### src/rtl/dm_access_ctrl.sv
// Data-memory access sequencer that shares one DM port between the pipeline (P) and a loader (L).
// Optional write trace on DM_ACCESS_TRACE_EN (default build: undefined, no trace code).
module dm_access_ctrl #(
    parameter int RD_LATENCY   = 1,
    parameter int ADDR_LIMIT   = 4096,
    parameter int STARVE_LIMIT = 4
) (
    input  logic        clk_i,
    input  logic        rst_ni,
    input  logic        p_req_i,
    input  logic        p_we_i,
    input  logic [31:0] p_addr_i,
    input  logic [31:0] p_wdata_i,
    input  logic [31:0] p_pc_i,
    output logic [31:0] p_rdata_o,
    output logic        p_done_o,
    output logic        p_stall_o,
    input  logic        l_req_i,
    input  logic        l_we_i,
    input  logic [31:0] l_addr_i,
    input  logic [31:0] l_wdata_i,
    output logic [31:0] l_rdata_o,
    output logic        l_done_o,
    output logic        mem_en_o,
    output logic        mem_we_o,
    output logic [31:0] mem_addr_o,
    output logic [31:0] mem_wdata_o,
    output logic [31:0] mem_pc_o,
    input  logic [31:0] mem_rdata_i
);

    localparam int          SW         = (STARVE_LIMIT < 1) ? 1 : $clog2(STARVE_LIMIT + 1);
    localparam logic [32:0] ADDR_BYTES = 33'(ADDR_LIMIT) << 2;
    localparam logic [2:0]  LAT        = 3'(RD_LATENCY);

    typedef enum logic [1:0] {IDLE, ISSUE, WAIT, DONE} state_e;

    state_e         state_q;
    logic [SW-1:0]  streak_q;
    logic [SW-1:0]  streak_d;
    logic [2:0]     cnt_q;
    logic           gnt_l_q;
    logic           mem_en_q;
    logic           mem_we_q;
    logic [31:0]    mem_addr_q;
    logic [31:0]    mem_wdata_q;
    logic [31:0]    mem_pc_q;
    logic           p_done_q;
    logic           l_done_q;
    logic [31:0]    p_rdata_q;
    logic [31:0]    l_rdata_q;

    logic           take_l;
    logic           sel_we;
    logic           sel_oor;
    logic [31:0]    sel_addr;
    logic [31:0]    sel_wdata;
    logic [31:0]    sel_pc;

    // P has priority unless L has already been passed over STARVE_LIMIT times in a row.
    always_comb begin
        take_l    = l_req_i && (!p_req_i || (streak_q == SW'(STARVE_LIMIT)));
        sel_we    = take_l ? l_we_i    : p_we_i;
        sel_addr  = take_l ? l_addr_i  : p_addr_i;
        sel_wdata = take_l ? l_wdata_i : p_wdata_i;
        sel_pc    = take_l ? 32'h0     : p_pc_i;
        sel_oor   = ({1'b0, sel_addr} >= ADDR_BYTES);
        streak_d  = streak_q;
        if (take_l || !l_req_i) begin
            streak_d = '0;
        end else if (p_req_i) begin
            streak_d = streak_q + SW'(1);
        end
    end

    always_ff @(posedge clk_i or negedge rst_ni) begin
        if (!rst_ni) begin
            state_q     <= IDLE;
            streak_q    <= '0;
            cnt_q       <= '0;
            gnt_l_q     <= 1'b0;
            mem_en_q    <= 1'b0;
            mem_we_q    <= 1'b0;
            mem_addr_q  <= '0;
            mem_wdata_q <= '0;
            mem_pc_q    <= '0;
            p_done_q    <= 1'b0;
            l_done_q    <= 1'b0;
            p_rdata_q   <= '0;
            l_rdata_q   <= '0;
        end else begin
            unique case (state_q)
                IDLE: begin
                    streak_q <= streak_d;
                    if (p_req_i || l_req_i) begin
                        gnt_l_q <= take_l;
                        if (sel_oor) begin
                            // Out-of-range: answer with zero data, never touch the DM.
                            state_q  <= DONE;
                            p_done_q <= !take_l;
                            l_done_q <= take_l;
                        end else begin
                            state_q     <= ISSUE;
                            mem_en_q    <= 1'b1;
                            mem_we_q    <= sel_we;
                            mem_addr_q  <= {sel_addr[31:2], 2'b00};
                            mem_wdata_q <= sel_wdata;
                            mem_pc_q    <= sel_pc;
                        end
                    end
                end
                ISSUE: begin
                    mem_en_q <= 1'b0;
                    mem_we_q <= 1'b0;
                    if (mem_we_q) begin
                        state_q  <= DONE;
                        p_done_q <= !gnt_l_q;
                        l_done_q <= gnt_l_q;
                    end else begin
                        state_q <= WAIT;
                        cnt_q   <= LAT;
                    end
                end
                WAIT: begin
                    cnt_q <= cnt_q - 3'd1;
                    if (cnt_q == 3'd1) begin
                        state_q  <= DONE;
                        p_done_q <= !gnt_l_q;
                        l_done_q <= gnt_l_q;
                        if (gnt_l_q) l_rdata_q <= mem_rdata_i;
                        else         p_rdata_q <= mem_rdata_i;
                    end
                end
                DONE: begin
                    state_q   <= IDLE;
                    p_done_q  <= 1'b0;
                    l_done_q  <= 1'b0;
                    p_rdata_q <= '0;
                    l_rdata_q <= '0;
                end
                default: state_q <= IDLE;
            endcase
        end
    end

`ifdef DM_ACCESS_TRACE_EN
    always_ff @(posedge clk_i) begin
        if (mem_en_q && mem_we_q) begin
            $display("@%h: *%h <= %h", mem_pc_q, mem_addr_q, mem_wdata_q);
        end
    end
`endif

    // Reset gates the stall too, so every output reads zero while reset is held.
    assign p_stall_o   = rst_ni & p_req_i & ~p_done_q;
    assign p_done_o    = p_done_q;
    assign l_done_o    = l_done_q;
    assign p_rdata_o   = p_rdata_q;
    assign l_rdata_o   = l_rdata_q;
    assign mem_en_o    = mem_en_q;
    assign mem_we_o    = mem_we_q;
    assign mem_addr_o  = mem_addr_q;
    assign mem_wdata_o = mem_wdata_q;
    assign mem_pc_o    = mem_pc_q;

endmodule

### config.mk
export PLATFORM = ihp-sg13g2
export DESIGN_NAME = dm_access_ctrl
export DESIGN_NICKNAME = d
export VERILOG_FILES = /design/src/rtl/dm_access_ctrl.sv
export SDC_FILE = /design/constraint.sdc
export NUM_CORES = 1
export LEC_CHECK = 0
export ABC_CLOCK_PERIOD_IN_PS = 2950
export BUFFER_PORTS_ARGS = -buffer_cell sg13g2_buf_1
export CAP_MARGIN = 30
export CORE_MARGIN = 24
export CORE_UTILIZATION = 30
export CTS_CLUSTER_SIZE = 7
export DETAILED_ROUTE_END_ITERATION = 8
export PLACE_DENSITY = 0.65
export SETUP_SLACK_MARGIN = 0.02
export SLEW_MARGIN = 30
export SYNTH_ARGS = -nofsm -noshare
export SYNTH_HDL_FRONTEND = slang
export SYNTH_SLANG_ARGS = --single-unit
export TNS_END_PERCENT = 50
### constraint.sdc
create_clock -name clk_i -period 2.95 [get_ports clk_i]
set_clock_uncertainty 0.1 [all_clocks]
set_input_delay 0.1475 -clock clk_i [delete_from_list [all_inputs] [get_ports clk_i]]
set_output_delay 0.1475 -clock clk_i [all_outputs]
set_load 0.005 [all_outputs]
==> PnR_summary.wiki, run 1 <==
{| class="wikitable"
! Metric !! Value
|-
| Remaining routing DRC violations || 0
|-
| Final setup violating endpoints || 0
|-
| Kind of start point of the critical path || primary input
|-
| Post-Place Worst Slack || 0.931 ns
|-
| Die Width || 263 um
|-
| Slack of the critical path || 0.674 ns
|-
| Cell types with the largest area share after synthesis || sg13g2_dfrbpq_1 60%, sg13g2_mux2_1 12%, sg13g2_nand2_1 10%
|-
| Crit path time final || 2.28 ns
|-
| Power Internal || 0.00612 W
|-
| R2R setup slack || 0.72 ns
|-
| Ratio of final minimum period to clock period || 77.1%
|-
| Sequential power share || 51.3%
|-
| Initial antenna violation count || 0
|-
| Post-synthesis cell type with the largest combined area || sg13g2_dfrbpq_1
|-
| Leading cell types in the layout, fill and taps excluded || 448 x sg13g2_buf_1, 198 x sg13g2_nand2_1, 171 x sg13g2_dfrbpq_1, 153 x sg13g2_dlygate4sd3_1, 91 x sg13g2_mux2_1
|-
| Critical path arrival || 2.43 ns
|-
| #FFs+latches synth || 171
|-
| Routed Antenna Nets || 0
|-
| Warning count from the yosys run || 1
|-
| Average via count per standard cell || 5.50
|-
| Final layout net count || 1510
|-
| Result of the run || complete, but fails checks
|-
| Die Outline Area || 0.0693 mm^2
|-
| Pins over their fanout limit || 1
|-
| Min Hold Slack || 0.0369 ns
|-
| Final design area excluding fillers || 0.0207 mm^2
|-
| Worst-margin pin slew || 0.462 ns
|-
| Number of clock sinks || 171
|-
| Most numerous cell on the critical path || sg13g2_buf_1
|-
| Clock tree from TritonCTS || done
|-
| Max rail drop VDD || 4.75 mV
|-
| Cell Area, Synth || 0.0139 mm^2
|-
| Share of power burned in combinational logic || 17.8%
|-
| CP endpoint kind || flop
|-
| Worst-skew pair later-pin latency || 0.36 ns
|-
| Average routed wire per standard cell || 31.5 um
|-
| Antenna diode count || 0
|-
| Count of routing violations after the opening detailed-route iteration || 371
|-
| Post-Route WL || 41700 um
|-
| Headroom to the max-slew limit || 81.6%
|-
| GRT Residual Overflow || 0
|-
| GRT Total Usage || 7.78%
|-
| Number of input and output port buffers inserted || 356
|-
| Number of optimization iterations in the first detailed-route pass || 4
|-
| Top achievable clock speed || 439 MHz
|-
| Vias in the first global route || 7684
|-
| Global placement routability congestion || 0.595
|-
| Unrepaired setup endpoints after global routing || false
|-
| Peak per-stage delay on the critical path || 0.40 ns
|-
| WP data required || 3.10 ns
|-
| Power density normalized to cell area || 378 mW/mm^2
|-
| Largest fanout on the critical path || 8
|-
| Taps Inserted || 0
|-
| Worst-path clk slew || 0.03 ns
|-
| Total half-perimeter wirelength after legalization and detailed placement || 31800 um
|-
| Via Count || 7266
|-
| Critical path class || primary input to flop
|-
| Total number of placement rows || 56
|-
| Max-slew violation count || 0
|-
| Number of buffers on the longest clock path || 3
|-
| Sw power || 0.00169 W
|-
| Final Hold Fails || 0
|-
| Starting Density || 30.5%
|-
| Sum of negative setup slack || 0 ns
|-
| Leakage Power || 1720 nW
|-
| Path category of the worst min-delay check || primary input to flop
|-
| Sw frac || 21.6%
|-
| I/O pins || 363
|-
| Clock group share of total power || 30.9%
|-
| Total chip power || 0.00781 W
|-
| Instance count of the mapped netlist || 709
|-
| Portion of synthesized cell area occupied by the leading cell type || 60.3%
|-
| Synthesized area divided by synthesized cell count || 19.6 um^2
|-
| Critical-path top delay cell || sg13g2_dlygate4sd3_1
|-
| Core Footprint || 0.0455 mm^2
|-
| Cell at the root of the clock tree || sg13g2_buf_8
|-
| Maximum number of pins on one net before global-route repair || 17
|-
| Failing checks || max-fanout violations
|-
| Area post-placement || 0.0166 mm^2
|-
| Number of CTS-inserted buffers || 49
|-
| Sequential-to-total area share from yosys stat || 60.3%
|-
| Max cap viols || 0
|-
| Cell-by-cell trace of the critical path || dlygate4sd3_1 > buf_1 > nor2b_1 > a22oi_1 > buf_1 > buf_1 > buf_1 > mux2_1 > dlygate4sd3_1 > mux2_1
|-
| Clock H-tree levels || 5
|-
| Most frequent standard cell in the layout excluding fill and tap cells || sg13g2_buf_1
|-
| Fraction of final layout cells with drive strength greater than 1 || 4.24%
|-
| Layout overhead on the synthesized area || 48.7%
|-
| Global-route wire length before repair || 60200 um
|-
| Vertical extent of the die || 263 um
|-
| Number of unique standard cell types used by synthesis || 31
|}
## power groups by stage
stage | registers, W | clock network (W) | logic, W
after global placement | 0.00402 | 0 | 0.00120
final | 0.00401 | 0.00241 | 0.00139
after detailed placement | 0.00404 | 0 | 0.00122
after global routing | 0.00405 | 0.00257 | 0.00155
after CTS | 0.00401 | 0.00246 | 0.00140
after floorplan | 0.00400 | 0 | 0.000646
## state kept, by name, summed over array words and instances (netlist names), 2 cells and up
name,count
l_rdata_o,32
mem_pc_o,32
mem_wdata_o,32
p_rdata_o,32
mem_addr_o,30
cnt_q,3
streak_q,3
state_q,2
## area by class of cell
type | count | area (um^2)
clock buffers | 49 | 1500
multi-input cells | 477 | 4860
clock inverters | 11 | 59.9
tie cells | 2 | 14.5
inverters | 7 | 38.1
fillers | 2618 | 24900
flip-flops and latches | 171 | 8380
repair buffers | 604 | 5810
## final timing paths
| path | from | endpoint | depth (start not counted) |
|---|---|---|---|
| max in group asynchronous | rst_ni | l_rdata_o[25]$_DFFE_PN0P_ | 4 |
| worst min-delay path | p_wdata_i[25] | mem_wdata_o[25]$_DFFE_PN0P_ | 3 |
| worst max register to register | streak_q[2]$_DFFE_PN0P_ | mem_wdata_o[6]$_DFFE_PN0P_ | 8 |
| worst max-delay path | l_req_i | mem_wdata_o[6]$_DFFE_PN0P_ | 10 |
| worst min register to register | mem_addr_o[22]$_DFFE_PN0P_ | mem_addr_o[22]$_DFFE_PN0P_ | 1 |
| min in group asynchronous | rst_ni | mem_addr_o[13]$_DFFE_PN0P_ | 2 |
## cell usage after synthesis
library cell,number
sg13g2_nand2_1,198
sg13g2_dfrbpq_1,171
sg13g2_mux2_1,91
sg13g2_a21oi_1,71
sg13g2_o21ai_1,47
sg13g2_buf_1,27
sg13g2_and2_1,19
sg13g2_buf_2,13
sg13g2_buf_8,9
sg13g2_nor2_1,9
sg13g2_nor4_1,8
sg13g2_inv_1,7
sg13g2_nor3_1,4
sg13g2_or2_1,4
sg13g2_a21o_1,3
sg13g2_buf_4,3
sg13g2_nand2b_1,3
sg13g2_nor2b_1,3
sg13g2_a22oi_1,2
sg13g2_and3_1,2
sg13g2_nand3_1,2
sg13g2_nor3_2,2
sg13g2_or3_1,2
sg13g2_or4_1,2
sg13g2_and4_1,1
sg13g2_buf_16,1
sg13g2_nand4_1,1
sg13g2_nor2_2,1
sg13g2_nor2b_2,1
sg13g2_tielo,1
sg13g2_xor2_1,1
## worst max-delay path, delay by kind of cell
family | cells | cell delay (ns)
buffers and inverters | 6 | 1.60
muxes | 2 | 0.35
AOI/OAI and AO/OA | 1 | 0.24
and+or+nand+nor | 1 | 0.08
## per-layer routing
layer | global-route usage [%] | vias up | routed length [um]
Metal5 | 0 | - | 0
Metal4 | 0.219 | 0 | 1100
Metal3 | 11.7 | 142 | 17300
Metal2 | 20.1 | 3392 | 23300
Metal1 | - | 3732 | -
## metrics by stage
stage	cells	util, %
global route	1321	45.4
finish	1321	45.4
detailed placement	1108	36.5
global placement	1108	36.5
floorplan	710	-
CTS	1320	45.4
## cells by family after synthesis
| logic type | count (synthesis) | synth area share, % |
|---|---|---|
| AO/OA/AOI/OAI | 123 | 8.13 |
| XOR/XNOR | 1 | 0.104 |
| buffers and inverters | 60 | 4.70 |
| flip-flops | 171 | 60.3 |
| multiplexers | 91 | 11.9 |
| other | 1 | 0.0522 |
| AND/OR/NAND/NOR | 262 | 14.9 |
## what timing repair did
| item | 4_1_cts | 5_1_grt |
|---|---|---|
| hold buffers | 152 | 1 |
| setup buffers | 0 | 0 |
| hold endpoints to repair | 141 | 1 |
| resized for setup | 0 | 0 |
| endpoints found under the setup margin | 0 | 0 |
(Power assumes the default switching activity.)
==> run 2, diff against run 1 <==
- ABC_CLOCK_PERIOD_IN_PS: 2950 -> 1800
- PLACE_DENSITY: 0.65 -> 0.67
- clock period: 2.95 -> 1.8 ns (I/O delays scaled with it)
==> run 2 against run 1 <==
The run still ends with max-fanout violations unresolved. Core utilization up 0.60 points. Global-route usage increased by 0.36 points. Clock power grew 65%. Register-to-register slack got worse by 0.56 ns. Via count is 2.2% higher. Sequential power grew 64%. Die area unchanged. Cell count up 1.4%. Critical path depth fell by 3. Worst setup slack got worse by 0.52 ns. Count of clock-buffer cells in the layout unchanged.
==> PnR_summary.wiki, run 2 (synthesized netlist as in run 1, its figures left out) <==
{| class="wikitable"
! Metric !! Value
|-
| Result of the run || complete, but fails checks
|-
| Failing checks || max-fanout violations
|-
| Number of CTS-inserted buffers || 49 (unchanged)
|-
| Fraction of final layout cells with drive strength greater than 1 || 5.53% (+1.3 points)
|-
| Global-route wire length before repair || 62800 um (+4.3%)
|-
| Number of buffers on the longest clock path || 3 (unchanged)
|-
| Cell at the root of the clock tree || sg13g2_buf_8
|-
| Wire length the detailed router placed on Metal2 || 23800 um (+2.4%)
|-
| Final layout net count || 1528 (+1.2%)
|-
| Starting Density || 30.5% (unchanged)
|-
| Max-slew violation count || 0 (unchanged)
|-
| Global placement routability congestion || 0.598 (+0.62%)
|-
| Pins over their fanout limit || 1 (unchanged)
|-
| CP endpoint kind || flop
|-
| Max rail drop VDD || 12.0 mV (+150%)
|-
| Vertical extent of the die || 263 um (unchanged)
|-
| Taps Inserted || 0 (unchanged)
|-
| Layout overhead on the synthesized area || 50.6%
|-
| Reg2Reg Depth || 7 (-1)
|-
| Vias in the first global route || 7887 (+2.6%)
|-
| Critical path buffers and inverters || 3 (-3)
|-
| Top layer in use || Metal4
|-
| Total chip power || 0.0128 W (+64%)
|-
| Critical-path top delay cell || sg13g2_buf_1
|-
| Total number of placement rows || 56 (unchanged)
|-
| Remaining routing DRC violations || 0 (unchanged)
|-
| Post-Place Worst Slack || 0.126 ns (-0.805 ns)
|-
| Area post-placement || 0.0168 mm^2 (+1.1%)
|-
| Via Count || 7425 (+2.2%)
|-
| Length of routed Metal4 wiring || 1520 um (+38%)
|-
| Max cap viols || 0 (unchanged)
|-
| Average via count per standard cell || 5.55 (+0.81%)
|-
| Largest fanout on the critical path || 8 (unchanged)
|-
| Peak per-stage delay on the critical path || 0.23 ns (-0.17 ns)
|-
| Crit path time final || 1.64 ns
|-
| Critical path arrival || 1.79 ns (-0.64 ns)
|-
| Power density normalized to cell area || 612 mW/mm^2 (+62%)
|-
| GRT Total Usage || 8.14% (+0.36 points)
|-
| Worst-margin pin slew || 0.286 ns (-0.176 ns)
|-
| Detailed-routed wire length on Metal3 || 18200 um (+5.4%)
|-
| Final setup violating endpoints || 0 (unchanged)
|-
| Kind of start point of the critical path || flop
|-
| Routed Antenna Nets || 0 (unchanged)
|-
| Post-Route WL || 43600 um (+4.6%)
|-
| Maximum number of pins on one net before global-route repair || 17 (unchanged)
|-
| Ratio of final minimum period to clock period || 91.2%
|-
| Sum of negative setup slack || 0 ns (unchanged)
|-
| Clock H-tree levels || 5 (unchanged)
|-
| Average routed wire per standard cell || 32.5 um (+3.2%)
|-
| Worst-path clk slew || 0.03 ns (about the same)
|-
| Kind of cell adding the most delay to the critical path || buffers and inverters
|-
| Capture point of the worst path || mem_wdata_o[9]$_DFFE_PN0P_
|-
| Slack of the critical path || 0.158 ns (-0.517 ns)
|-
| Clock tree from TritonCTS || done
|-
| Unrepaired setup endpoints after global routing || false
|-
| Cell-by-cell trace of the critical path || nor2b_2 > a22oi_1 > buf_2 > buf_1 > buf_1 > mux2_1 > mux2_1
|-
| Die Width || 263 um (unchanged)
|-
| Most frequent standard cell in the layout excluding fill and tap cells || sg13g2_buf_1
|-
| CP Depth || 7 (-3)
|-
| Fill count || 2590 (-1.1%)
|-
| GRT Residual Overflow || 0 (unchanged)
|-
| Cell Count, Final, Fillers Out || 1339 (+1.4%)
|-
| Number of optimization iterations in the first detailed-route pass || 4 (unchanged)
|-
| Total half-perimeter wirelength after legalization and detailed placement || 32100 um (+1.2%)
|-
| Count of routing violations after the opening detailed-route iteration || 406 (+9.4%)
|-
| Antenna diode count || 0 (unchanged)
|-
| Path category of the worst min-delay check || primary input to flop
|-
| WP data required || 1.95 ns (-1.15 ns)
|-
| Initial antenna violation count || 0 (unchanged)
|-
| Top achievable clock speed || 609 MHz
|-
| Reg2reg start || streak_q[2]$_DFFE_PN0P_
|-
| Number of input and output port buffers inserted || 356 (unchanged)
|-
| R2R setup slack || 0.16 ns (-0.56 ns)
|-
| Post-CTS Setup Bufs || 0 (unchanged)
|-
| Die Outline Area || 0.0693 mm^2 (unchanged)
|-
| Headroom to the max-slew limit || 88.6% (+7.0 points)
|-
| Leading cell types in the layout, fill and taps excluded || 443 x sg13g2_buf_1, 198 x sg13g2_nand2_1, 171 x sg13g2_dfrbpq_1, 158 x sg13g2_dlygate4sd3_1, 91 x sg13g2_mux2_1
|-
| Worst Setup SP || streak_q[2]$_DFFE_PN0P_
|-
| Number of clock sinks || 171 (unchanged)
|-
| I/O pins || 363 (unchanged)
|-
| Leakage Power || 1710 nW (-0.56%)
|-
| Critical path class || flop to flop
|-
| Worst-skew pair later-pin latency || 0.37 ns (about the same)
|-
| Post-Place Cells || 1121 (+1.2%)
|-
| Final design area excluding fillers || 0.0209 mm^2 (+1.3%)
|-
| Core Footprint || 0.0455 mm^2 (unchanged)
|-
| Final Hold Fails || 0 (unchanged)
|-
| Worst reg2reg endpoint || mem_wdata_o[9]$_DFFE_PN0P_
|}
## run 2: cell count changes in the layout (fill, tap and decap cells not counted), sizes merged
cell         before  now
buf             500  513
dlygate4sd3     153  158
## run 2: stage by stage
stage	hold slack (ns)	utilization, %
2_1_floorplan	0.0870	-
3_3_place_gp	0.156	36.9
3_5_place_dp	0.162	36.9
4_1_cts	0.135	46.0
5_1_grt	0.129	46.0
6_report	0.166	46.0
## run 2: layout make-up
type                       instances  area [um^2]  area share (%)
clock inverter                    11         59.9           0.286
inverter                           7         38.1           0.182
sequential                       171         8380            40.0
tie                                2         14.5          0.0693
clock buffer                      49         1500            7.18
multi-input combinational        477         4860            23.2
timing repair buffer             622         6080            29.1
## run 2: worst min-delay path by stage
stage | cells after the start | start | slack (ns) | end
floorplan | 0 | rst_ni | 0.09 | cnt_q[0]$_DFFE_PN0P_
global placement | 3 | p_pc_i[16] | 0.16 | mem_pc_o[16]$_DFFE_PN0P_
detailed placement | 3 | p_pc_i[23] | 0.16 | mem_pc_o[23]$_DFFE_PN0P_
CTS | 4 | p_pc_i[20] | 0.13 | mem_pc_o[20]$_DFFE_PN0P_
global route | 4 | p_pc_i[23] | 0.13 | mem_pc_o[23]$_DFFE_PN0P_
finish | 4 | p_pc_i[23] | 0.17 | mem_pc_o[23]$_DFFE_PN0P_
## run 2: timing repair
action / CTS / global route
resized for setup: 0 / 1
hold buffers: 158 / 0
setup endpoints to repair: 0 / 7
hold endpoints to repair: 147 / 0
## run 2: layer usage
| layer | up-vias | global-route usage, % |
|---|---|---|
| Metal1 | 3768 | - |
| Metal2 | 3484 | 20.8 |
| Metal5 | - | 0 |
| Metal3 | 173 | 12.2 |
| Metal4 | 0 | 0.450 |
## run 2: worst reg2reg max path, stage by stage (launching register included)
cell and delay, ns:
sg13g2_dfrbpq_1 0.19, sg13g2_nor2b_2 0.10, sg13g2_a22oi_1 0.20, sg13g2_buf_2 0.20, sg13g2_buf_1 0.16, sg13g2_buf_1 0.23, sg13g2_mux2_1 0.22, sg13g2_mux2_1 0.12
## run 2: power by group
group | switching (W) | internal, W | total [W]
Sequential | 0.000292 | 0.00627 | 0.00656
Combinational | 0.00120 | 0.00108 | 0.00228
Clock | 0.00131 | 0.00265 | 0.00397
Total | 0.00280 | 0.0100 | 0.0128
